File: src/rtl/maq_h_if.sv
// Hour-stage bundle: minute carry and adjust controls in, BCD hour, pm flag and day carry out.
interface maq_h_if;
    logic       incrementa_hora;
    logic       ajuste_en;
    logic       ajuste_inc;
    logic       ajuste_dec;
    logic [3:0] bcd_h_lsd;
    logic [1:0] bcd_h_msd;
    logic       pm;
    logic       incrementa_dia;

    modport master (
        output incrementa_hora, ajuste_en, ajuste_inc, ajuste_dec,
        input  bcd_h_lsd, bcd_h_msd, pm, incrementa_dia
    );

    modport slave (
        input  incrementa_hora, ajuste_en, ajuste_inc, ajuste_dec,
        output bcd_h_lsd, bcd_h_msd, pm, incrementa_dia
    );
endinterface

File: src/rtl/maq_h.sv
// Hour stage of the clock chain: BCD hour counter (24h or 12h with pm), button adjust, day carry.
module maq_h #(
    parameter bit MODO_24H = 1'b1
) (
    input  logic     clk,
    input  logic     rst,
    maq_h_if.slave   bus
);
    typedef struct packed {
        logic       pm;
        logic [1:0] msd;
        logic [3:0] lsd;
    } hora_t;

    // 24h resets to 00; 12h resets to 12 AM
    localparam hora_t RST_HORA = MODO_24H ? hora_t'({1'b0, 2'd0, 4'd0})
                                          : hora_t'({1'b0, 2'd1, 4'd2});

    hora_t hora;
    logic  inc_q;
    logic  dec_q;
    logic  cuenta;
    logic  sube;
    logic  baja;
    logic  fin_dia;

    function automatic logic pm_24h(input logic [1:0] msd, input logic [3:0] lsd);
        return (msd == 2'd2) || (msd == 2'd1 && lsd >= 4'd2);
    endfunction

    function automatic hora_t hora_inc(input hora_t h);
        hora_t r;
        r = h;
        if (MODO_24H) begin
            if (h.msd == 2'd2 && h.lsd == 4'd3) begin
                r.msd = 2'd0;
                r.lsd = 4'd0;
            end else if (h.lsd == 4'd9) begin
                r.msd = h.msd + 2'd1;
                r.lsd = 4'd0;
            end else begin
                r.lsd = h.lsd + 4'd1;
            end
            r.pm = pm_24h(r.msd, r.lsd);
        end else begin
            if (h.msd == 2'd1 && h.lsd == 4'd2) begin
                r.msd = 2'd0;
                r.lsd = 4'd1;
            end else if (h.msd == 2'd1 && h.lsd == 4'd1) begin
                r.lsd = 4'd2;
                r.pm  = ~h.pm;
            end else if (h.lsd == 4'd9) begin
                r.msd = 2'd1;
                r.lsd = 4'd0;
            end else begin
                r.lsd = h.lsd + 4'd1;
            end
        end
        return r;
    endfunction

    function automatic hora_t hora_dec(input hora_t h);
        hora_t r;
        r = h;
        if (MODO_24H) begin
            if (h.msd == 2'd0 && h.lsd == 4'd0) begin
                r.msd = 2'd2;
                r.lsd = 4'd3;
            end else if (h.lsd == 4'd0) begin
                r.msd = h.msd - 2'd1;
                r.lsd = 4'd9;
            end else begin
                r.lsd = h.lsd - 4'd1;
            end
            r.pm = pm_24h(r.msd, r.lsd);
        end else begin
            // 12 is the first hour of each half, so stepping back from it crosses halves
            if (h.msd == 2'd0 && h.lsd == 4'd1) begin
                r.msd = 2'd1;
                r.lsd = 4'd2;
            end else if (h.msd == 2'd1 && h.lsd == 4'd2) begin
                r.lsd = 4'd1;
                r.pm  = ~h.pm;
            end else if (h.msd == 2'd1 && h.lsd == 4'd0) begin
                r.msd = 2'd0;
                r.lsd = 4'd9;
            end else begin
                r.lsd = h.lsd - 4'd1;
            end
        end
        return r;
    endfunction

    always_comb begin
        cuenta  = bus.incrementa_hora & ~bus.ajuste_en;
        sube    = bus.ajuste_en & bus.ajuste_inc & ~inc_q & ~(bus.ajuste_dec & ~dec_q);
        baja    = bus.ajuste_en & bus.ajuste_dec & ~dec_q & ~(bus.ajuste_inc & ~inc_q);
        fin_dia = MODO_24H ? (hora.msd == 2'd2 && hora.lsd == 4'd3)
                           : (hora.pm && hora.msd == 2'd1 && hora.lsd == 4'd1);
    end

    always_ff @(posedge clk) begin
        if (rst) begin
            hora  <= RST_HORA;
            inc_q <= 1'b0;
            dec_q <= 1'b0;
        end else begin
            inc_q <= bus.ajuste_inc;
            dec_q <= bus.ajuste_dec;
            if (cuenta || sube) begin
                hora <= hora_inc(hora);
            end else if (baja) begin
                hora <= hora_dec(hora);
            end
        end
    end

    assign bus.bcd_h_lsd      = hora.lsd;
    assign bus.bcd_h_msd      = hora.msd;
    assign bus.pm             = hora.pm;
    assign bus.incrementa_dia = cuenta & fin_dia;
endmodule
File: src/flat_wrapper.sv
// flat-port wrapper written by rule: the top's interface ports become plain ports
module maq_h_flat 
#(
    parameter bit MODO_24H = 1'b1
)
  (clk, rst, bus_incrementa_hora, bus_ajuste_en, bus_ajuste_inc, bus_ajuste_dec, bus_bcd_h_lsd, bus_bcd_h_msd, bus_pm, bus_incrementa_dia);
  maq_h_if bus_i ();
  input  logic clk;
  input  logic rst;
  input wire logic [$bits(bus_i.incrementa_hora)-1:0] bus_incrementa_hora;
  input wire logic [$bits(bus_i.ajuste_en)-1:0] bus_ajuste_en;
  input wire logic [$bits(bus_i.ajuste_inc)-1:0] bus_ajuste_inc;
  input wire logic [$bits(bus_i.ajuste_dec)-1:0] bus_ajuste_dec;
  output wire logic [$bits(bus_i.bcd_h_lsd)-1:0] bus_bcd_h_lsd;
  output wire logic [$bits(bus_i.bcd_h_msd)-1:0] bus_bcd_h_msd;
  output wire logic [$bits(bus_i.pm)-1:0] bus_pm;
  output wire logic [$bits(bus_i.incrementa_dia)-1:0] bus_incrementa_dia;
  assign bus_i.incrementa_hora = bus_incrementa_hora;
  assign bus_i.ajuste_en = bus_ajuste_en;
  assign bus_i.ajuste_inc = bus_ajuste_inc;
  assign bus_i.ajuste_dec = bus_ajuste_dec;
  assign bus_bcd_h_lsd = bus_i.bcd_h_lsd;
  assign bus_bcd_h_msd = bus_i.bcd_h_msd;
  assign bus_pm = bus_i.pm;
  assign bus_incrementa_dia = bus_i.incrementa_dia;
  maq_h #(.MODO_24H(MODO_24H)) u_core (.clk(clk), .rst(rst), .bus(bus_i));
endmodule
File: config.mk
export PLATFORM = ihp-sg13g2
export DESIGN_NAME = maq_h_flat
export DESIGN_NICKNAME = d
export VERILOG_FILES = /design/src/rtl/maq_h_if.sv /design/src/rtl/maq_h.sv /design/src/flat_wrapper.sv
export SDC_FILE = /design/constraint.sdc
export NUM_CORES = 1
export LEC_CHECK = 0
export BUFFER_PORTS_ARGS = -buffer_cell sg13g2_buf_4
export CELL_PAD_IN_SITES_DETAIL_PLACEMENT = 1
export CELL_PAD_IN_SITES_GLOBAL_PLACEMENT = 1
export CORE_AREA = 22 22 85 88
export CTS_CLUSTER_DIAMETER = 30
export DETAILED_ROUTE_END_ITERATION = 12
export DIE_AREA = 0 0 107 110
export PLACE_DENSITY = 0.84
export SLEW_MARGIN = 25
export SYNTH_ARGS = -nofsm -noshare
export SYNTH_HDL_FRONTEND = slang
export SYNTH_SLANG_ARGS = --single-unit
File: constraint.sdc
create_clock -name clk -period 1.1 [get_ports clk]
set_input_delay 0.165 -clock clk [delete_from_list [all_inputs] [get_ports clk]]
set_output_delay 0.165 -clock clk [all_outputs]
set_load 0.03 [all_outputs]
==> impl_metrics.yaml, run 1 <==
sta:
  worst_slew_pin_slew_ns: 0.191
  drv_slew: 0
  setup_viol: 2
  fmaxAchievable_mhz: 864
  post-route-min-period_ns: 1.16
  slew_headroom_pct: 92.4
  fin_skew_ns: 0.0118
  rsz0062_at_grt: "yes"
  hold_viol: 0
  drv_fanout: 0
  setup_ws_ns: -0.0569
  hold_ws_ns: 0.145
  finalCritPeriodShare_pct: 105
clock_tree:
  cts_buffers: 3
  cts_tree: "built"
  cts.reportedPaths.clkPinSlew_ns: 0.07
  ctsHtreeMaxLevel: 1
  cts.sinks: 9
  clockBufferDepth: 2
  clk_latency_ns: 0.17
  cts_root_buf: "buf_2"
  hold_buffers: 0
floorplanning:
  die-width_um: 107
  nWellTaps: 0
  io_pins: 14
  core_sq_mm: 0.00404
  die_height_um: 110
  start_util_pct: 36.3
  die_area_sq_mm: 0.0118
  core.rowCount: 17
detailed_routing:
  vias: 910
  via_per_inst: 5.72
  drt-initial-drc-count: 59
  drc: 0
  wl_per_cell_um: 23.5
  wirelength_um: 3740
  ant_nets: 0
  drt_first_pass_iters: 4
placed_design:
  dp_hpwl_um: 2940
  place_congestion: 0.475
  port_buffers: 13
  placed_cells: 153
  placed_cell_area_sq_mm: 0.00185
run_status:
  status: "finished with violations"
  violations: "negative setup slack"
setup_path:
  crit_arrival_ns: 1.20
  reg2reg_depth: 6
  r2r_setup_slack_ns: -0.06
  crit_buf_inv: 0
  cp-endpoint: "u_core.bus.pm"
  critPathLaunchType: "register"
  startpoint: "u_core.bus.bcd_h_lsd[0]"
  cp_cell_sequence: "or4_1 > a22oi_1 > o21ai_1 > a21o_1 > a221oi_1 > o21ai_1"
  worstReg2RegEnd: "u_core.bus.pm"
  cp_top_family: "compound AO/OA/AOI/OAI gates"
  critPathMaxStageDelay_ns: 0.22
  slowest_stage: "dfrbpq_2"
  crit_required_ns: 1.15
  crit_path_frequent_cell: "o21ai_1"
  timing.rr.start: "u_core.bus.bcd_h_lsd[0]"
  critical_path_class: "register to register"
  critPathMaxFanout: 4
  path_depth: 6
  worstSetupEndpointType: "register"
min_path:
  hp-start: "rst"
  hold_class: "input port to register"
finish:
  instances_no_fill: 159
  n_fill_cell: 322
  multi_input_area_sq_um: 943
  design_area_sq_mm: 0.00196
  antenna_cells: 0
  final_util_pct: 48.5
  final-seq-area_sq_um: 446
  area_growth_pct: 33.5
  drive_gt1_share_pct: 22.6
  final_nets: 166
grt:
  grt_pass1_vias: 987
  gr-usage-all-layers_pct: 4.67
  grt_pass1_wl_um: 6020
  grt-ovfl-total: 0
  antenna_found_initial: 0
  grt_max_degree: 9
job:
  drv_cap: 0
yosys:
  ys_seq_area_share_pct: 30.1
  synth_top_cell_area_share_pct: 30.1
  synthCells: 112
  synth_area_leaders: "dfrbpq_1 (30%), o21ai_1 (6.8%), nor2_1 (5.4%), nand3b_1 (4.3%), a21oi_1 (4.3%)"
  ys_ff_latch: 9
  synthesis.area_sq_mm: 0.00147
  synth_area_per_cell_sq_um: 13.1
  synth_top_area_cell: "dfrbpq_1"
  synth_warnings: 1
  ys_types: 30
power_and_ir_drop:
  powerDensity_mw_per_mm2: 485
  ir_drop_mv: 3.60
  leakagePower_uw: 0.121
how the worst min path moves through the flow:
stage | end | slack [ns] | cells past startpoint
floorplan | u_core.bus.bcd_h_lsd[2] | 0.22 | 1
global placement | u_core.dec_q | 0.33 | 2
detailed placement | u_core.dec_q | 0.33 | 2
CTS | u_core.dec_q | 0.14 | 2
global route | u_core.bus.bcd_h_lsd[2] | 0.14 | 2
finish | u_core.bus.bcd_h_lsd[2] | 0.15 | 2
state kept, by name, indices dropped and copies added (netlist names):
name,count
u_core.inc_q,1
u_core.bus.bcd_h_msd,2
u_core.dec_q,1
u_core.bus.pm,1
u_core.bus.bcd_h_lsd,4
per-layer routing:
layer	vias up	track usage, %	wire [um]
Metal5	-	0	0
Metal3	18	6.27	1400
Metal1	489	-	-
Metal4	0	0	99
Metal2	403	13.2	2240
power by group:
part / switching [uW] / internal (uW)
sequential: 15.2 / 476
clock: 88.2 / 57.4
combinational: 171 / 141
total: 275 / 675
placed cells by master, fill, tap and decap left out, types with 6 or more instances in the layout:
master    Yosys  routed
buf_1         3      18
buf_2         3      13
buf_4         0      12
o21ai_1      11      11
nor2_1       11      10
tiehi         1       9
a21oi_1       7       7
nand2_1       8       7
inv_1         5       6
nor2b_1       6       6
dfrbpq_1      9       6
stage by stage:
stage                     TNS, ns  total power, uW  setup WS (ns)
after CTS                 -0.0680              946        -0.0361
after global routing       -0.540             1000         -0.126
after floorplan           -0.0414              684        -0.0414
final                     -0.0845              949        -0.0569
after detailed placement   -0.197              787        -0.0791
after global placement    -0.0147              776        -0.0147
logic make-up (layout without fill, tap and decap cells):
logic type,count (synthesis),after routing,synth area share (%)
buffers and inverters,12,51,6.81
AO/OA/AOI/OAI,27,27,18.7
other,1,9,0.495
flip-flops,9,9,30.1
AND/OR/NAND/NOR,56,56,36.3
XOR/XNOR,4,4,3.96
multiplexers,3,3,3.71
synthesized netlist by cell type, drive strengths merged:
cell,number
a21o,3
a21oi,7
a221oi,2
a22oi,4
and2,2
and3,1
and4,2
buf,7
dfrbpq,9
inv,5
mux2,3
nand2,8
nand2b,4
nand3,5
nand3b,5
nor2,11
nor2b,7
nor3,5
nor4,3
o21ai,11
or2,1
or3,1
or4,1
tiehi,1
xnor2,3
xor2,1
area by class of cell:
cell class / instances / area share (%)
Timing Repair Buffer: 42 / 22.6
Tie cell: 9 / 3.34
Inverter: 5 / 1.39
Multi-Input combinational cell: 90 / 48.2
Clock buffer: 3 / 1.39
Sequential cell: 9 / 22.8
Clock inverter: 1 / 0.278
repair_timing:
action / 4_1_cts / 5_1_grt
setup buffers: 1 / 1
pin swaps: 2 / 2
gates resized for setup: 8 / 7
endpoints found under the setup margin: 2 / 7
(Power assumes the default switching activity.)
==> run 2, diff against run 1 <==
CTS_BUF_LIST = sg13g2_buf_8   (was default)
==> impl_metrics.yaml, run 2 (same netlist as run 1, synthesis figures left out) <==
floorplanning:
  core.rowCount: 17
  core_sq_mm: 0.00404
  nWellTaps: 0
  die_area_sq_mm: 0.0118
  die-width_um: 107
  io_pins: 14
  start_util_pct: 36.3
  die_height_um: 110
finish:
  antenna_cells: 0
  n_fill_cell: 317
  layout_commonest_cell: "buf_1"
  instances_no_fill: 166
  largest_reg_flops: 4
  final_nets: 173
  area_growth_pct: 44.3
  final_cell_mix: "buf_1 (22), buf_4 (13), o21ai_1 (11)"
  design_area_sq_mm: 0.00212
  drive_gt1_share_pct: 27.1
grt:
  gr-usage-all-layers_pct: 4.76
  grt_max_degree: 9
  antenna_found_initial: 0
  grt_pass1_vias: 1010
  grt-ovfl-total: 0
  grt_pass1_wl_um: 6180
sta:
  setup_viol: 1
  hold_viol: 0
  finalCritPeriodShare_pct: 102
  fmaxAchievable_mhz: 888
  drv_fanout: 0
  rsz0062_at_grt: "yes"
  drv_slew: 0
  worst_slew_pin_slew_ns: 0.176
  setup_ws_ns: -0.0255
  post-route-min-period_ns: 1.13
  slew_headroom_pct: 93.0
  tns_ns: -0.0255
  fin_skew_ns: 0.00287
setup_path:
  crit_required_ns: 1.10
  cp_cell_sequence: "or4_1 > a22oi_1 > o21ai_1 > a21o_1 > a221oi_1 > o21ai_1"
  critical_path_class: "register to register"
  crit_path_frequent_cell: "o21ai_1"
  slowest_stage: "or4_1"
  critPathMaxFanout: 4
  crit_arrival_ns: 1.12
  worstSetupEndpointType: "register"
  critPathMaxStageDelay_ns: 0.21
  critPathLaunchType: "register"
min_path:
  hold_class: "input port to register"
clock_tree:
  clk_latency_ns: 0.13
  cts.sinks: 9
  clockBufferDepth: 2
  cts_buffers: 3
  cts_root_buf: "buf_8"
  cts.reportedPaths.clkPinSlew_ns: 0.03
  cts_tree: "built"
  hold_buffers: 0
  ctsHtreeMaxLevel: 1
detailed_routing:
  via_per_inst: 6.00
  drt-initial-drc-count: 103
  wirelength_um: 4140
  drc: 0
  drt_first_pass_iters: 4
  ant_nets: 0
  wl_per_cell_um: 24.9
  vias: 996
placed_design:
  place_congestion: 0.475
  placed_cell_area_sq_mm: 0.00185
  port_buffers: 13
  placed_cells: 153
  pre_cts_ws_ns: -0.0791
  dp_hpwl_um: 2940
power_and_ir_drop:
  ir_drop_mv: 4.11
  leakagePower_uw: 0.113
  power_uw: 1140
  powerDensity_mw_per_mm2: 541
job:
  drv_cap: 0
run_status:
  violations: "negative setup slack"
  status: "finished with violations"
==> run 2: cell count changes in the layout (fill, tap and decap cells not counted), moves of 3 or more <==
cell / previous run / this run
buf_1: 18 / 22
buf_2: 13 / 10
buf_8: 2 / 7
nand2_1: 7 / 4
nand2_2: 1 / 4
==> run 2: cell type report <==
class / count / area (sq um) / share of cell area (%)
multi-input combinational: 90 / 969 / 45.8
timing repair buffer: 49 / 533 / 25.2
sequential: 9 / 445 / 21.0
clock buffer: 3 / 70.8 / 3.34
tie: 9 / 65.3 / 3.09
inverter: 5 / 27.2 / 1.29
clock inverter: 1 / 5.44 / 0.257
==> run 2: power by group <==
part	switching, uW	internal (uW)
sequential	15.6	481
combinational	183	162
clock	99.0	203
==> run 2: per-stage QoR <==
step	util, %	hold WS, ns
finish	52.4	0.199
global route	52.4	0.203
floorplan	-	0.218
global placement	45.7	0.326
detailed placement	45.7	0.328
CTS	48.4	0.195
==> run 2: worst paths after layout <==
kind	start	to	slack, ns	cells after the start
min	bus_ajuste_inc	u_core.inc_q	0.20	2
max reg2reg	u_core.bus.bcd_h_lsd[0]	u_core.bus.pm	-0.03	6
max	u_core.bus.bcd_h_lsd[0]	u_core.bus.pm	-0.03	6
min reg2reg	u_core.bus.bcd_h_lsd[2]	u_core.bus.bcd_h_lsd[2]	0.51	3
==> run 2: what timing repair did <==
item	CTS	global route
endpoints found under the setup margin	2	7
pin swaps	2	8
gates cloned	0	0
setup buffers	1	8
resized for setup	5	19
==> run 2: metal layers <==
layer   routed length, um  global-route usage (%)  vias to the layer above
Metal4                128                   0.123                        0
Metal3               1580                    6.56                       27
Metal2               2430                    13.1                      468
Metal5                  0                       0                        -
Metal1                  -                       -                      501
==> run 2: worst max-delay path, delay by kind of cell (launching register included) <==
| family | cells | cell delay (ns) |
|---|---|---|
| AO/OA/AOI/OAI | 5 | 0.59 |
| AND/OR/NAND/NOR | 1 | 0.21 |
| flip-flops | 1 | 0.20 |
==> run 3, diff against run 2 <==
RECOVER_POWER = 50   (was default)
==> impl_metrics.yaml, run 3 (same netlist as run 1, synthesis figures left out) <==
run_status:
  status: "finished with violations"
  violations: "negative setup slack"
sta:
  setup_ws_ns: -0.0243
  drv_fanout: 0
  drv_slew: 0
  hold_viol: 0
  fin_skew_ns: 0.00285
  fmaxAchievable_mhz: 889
  post-route-min-period_ns: 1.12
  slew_headroom_pct: 93.0
  tns_ns: -0.0243
  rsz0062_at_grt: "yes"
  finalCritPeriodShare_pct: 102
  hold_ws_ns: 0.199
  setup_viol: 1
  worst_slew_pin_slew_ns: 0.176
finish:
  final_cell_mix: "buf_1 (25), o21ai_1 (11), buf_4 (10), buf_2 (10), tiehi (9)"
  final_nets: 173
  final_util_pct: 51.8
  antenna_cells: 0
  largest_reg_flops: 4
  drive_gt1_share_pct: 25.3
  layout_commonest_cell: "buf_1"
  area_growth_pct: 42.8
setup_path:
  slowest_stage: "or4_1"
  timing.rr.start: "u_core.bus.bcd_h_lsd[0]"
  crit_path_frequent_cell: "o21ai_1"
  critPathMaxFanout: 4
  worstReg2RegEnd: "u_core.bus.pm"
  critical_path_class: "register to register"
  critPathMaxStageDelay_ns: 0.21
  cp-endpoint: "u_core.bus.pm"
  crit_arrival_ns: 1.12
  cp_cell_sequence: "or4_1 > a22oi_1 > o21ai_1 > a21o_1 > a221oi_1 > o21ai_1"
  startpoint: "u_core.bus.bcd_h_lsd[0]"
  crit_required_ns: 1.10
  reg2reg_depth: 6
  critPathLaunchType: "register"
  worstSetupEndpointType: "register"
  r2r_setup_slack_ns: -0.02
power_and_ir_drop:
  leakagePower_uw: 0.113
  power.internal_uw: 838
  powerDensity_mw_per_mm2: 542
  swShare_pct: 26.1
  p_switching_uw: 297
  seq_power_share_pct: 43.7
  power_uw: 1130
  pwr-share-clk_pct: 26.7
  combPwrFrac_pct: 29.6
  ir_drop_mv: 4.11
floorplanning:
  io_pins: 14
  die_height_um: 110
  start_util_pct: 36.3
  core_sq_mm: 0.00404
  nWellTaps: 0
  die_area_sq_mm: 0.0118
  die-width_um: 107
  core.rowCount: 17
clock_tree:
  cts_buffers: 3
  cts_root_buf: "buf_8"
  cts.sinks: 9
  clockBufferDepth: 2
  cts_tree: "built"
  ctsHtreeMaxLevel: 1
  cts.reportedPaths.clkPinSlew_ns: 0.03
  hold_buffers: 0
  clk_latency_ns: 0.13
job:
  drv_cap: 0
detailed_routing:
  via_per_inst: 5.99
  ant_nets: 0
  vias: 994
  drt_first_pass_iters: 4
  metal2_length_um: 2420
  top_layer_used: "Metal4"
  wl_metal4_um: 147
  wirelength_um: 4140
  wl_metal3_um: 1570
  drc: 0
  wl_per_cell_um: 24.9
  drt-initial-drc-count: 102
grt:
  grt_max_degree: 9
  grt_pass1_vias: 1010
  gr-usage-all-layers_pct: 4.76
  grt-ovfl-total: 0
  antenna_found_initial: 0
  grt_pass1_wl_um: 6180
placed_design:
  port_buffers: 13
  place_congestion: 0.475
  pre_cts_ws_ns: -0.0791
  dp_hpwl_um: 2940
min_path:
  hp-start: "bus_ajuste_inc"
  hold_class: "input port to register"
## run 3: changes by cell type in the layout (fill, tap and decap cells not counted)
cell and change:
buf_1 +3, buf_4 -3
## run 3: cell type report
cell class / count / area, sq um
Fill cell: 318 / 1950
Multi-Input combinational cell: 90 / 969
Timing Repair Buffer: 49 / 512
Sequential cell: 9 / 445
Clock buffer: 3 / 70.8
Tie cell: 9 / 65.3
Inverter: 5 / 27.2
Clock inverter: 1 / 5.44
## run 3: through the flow
stage	cells	area [sq um]
finish	166	2090
global route	166	2090
CTS	158	1950
detailed placement	153	1850
global placement	153	1850
floorplan	120	1530
## run 3: routing by layer
layer | track usage, % | vias up
Metal1 | - | 500
Metal2 | 13.1 | 469
Metal3 | 6.56 | 25
Metal4 | 0.123 | 0
Metal5 | 0 | -
## run 3: critical path: cells and delay by family (launching register included)
family,cells,cell delay [ns]
AOI/OAI and AO/OA,5,0.59
and+or+nand+nor,1,0.21
DFF,1,0.20
## run 3: repair_timing
action / in CTS / in global routing
cloned: 0 / 0
pin swaps: 2 / 8
setup buffers: 1 / 8
gates resized for setup: 5 / 19
setup endpoints to repair: 2 / 7
## run 3: power groups by stage
stage | combinational (uW) | clock (uW) | sequential [uW]
global route | 365 | 329 | 499
CTS | 297 | 313 | 496
detailed placement | 288 | 0 | 499
floorplan | 166 | 0 | 519
finish | 336 | 303 | 496
global placement | 278 | 0 | 497
## run 3: how the worst min path moves through the flow
stage / slack [ns] / end / cells past startpoint
CTS: 0.19 / u_core.dec_q / 2
detailed placement: 0.33 / u_core.dec_q / 2
global placement: 0.33 / u_core.dec_q / 2
finish: 0.20 / u_core.inc_q / 2
global route: 0.20 / u_core.inc_q / 2
floorplan: 0.22 / u_core.bus.bcd_h_lsd[2] / 1
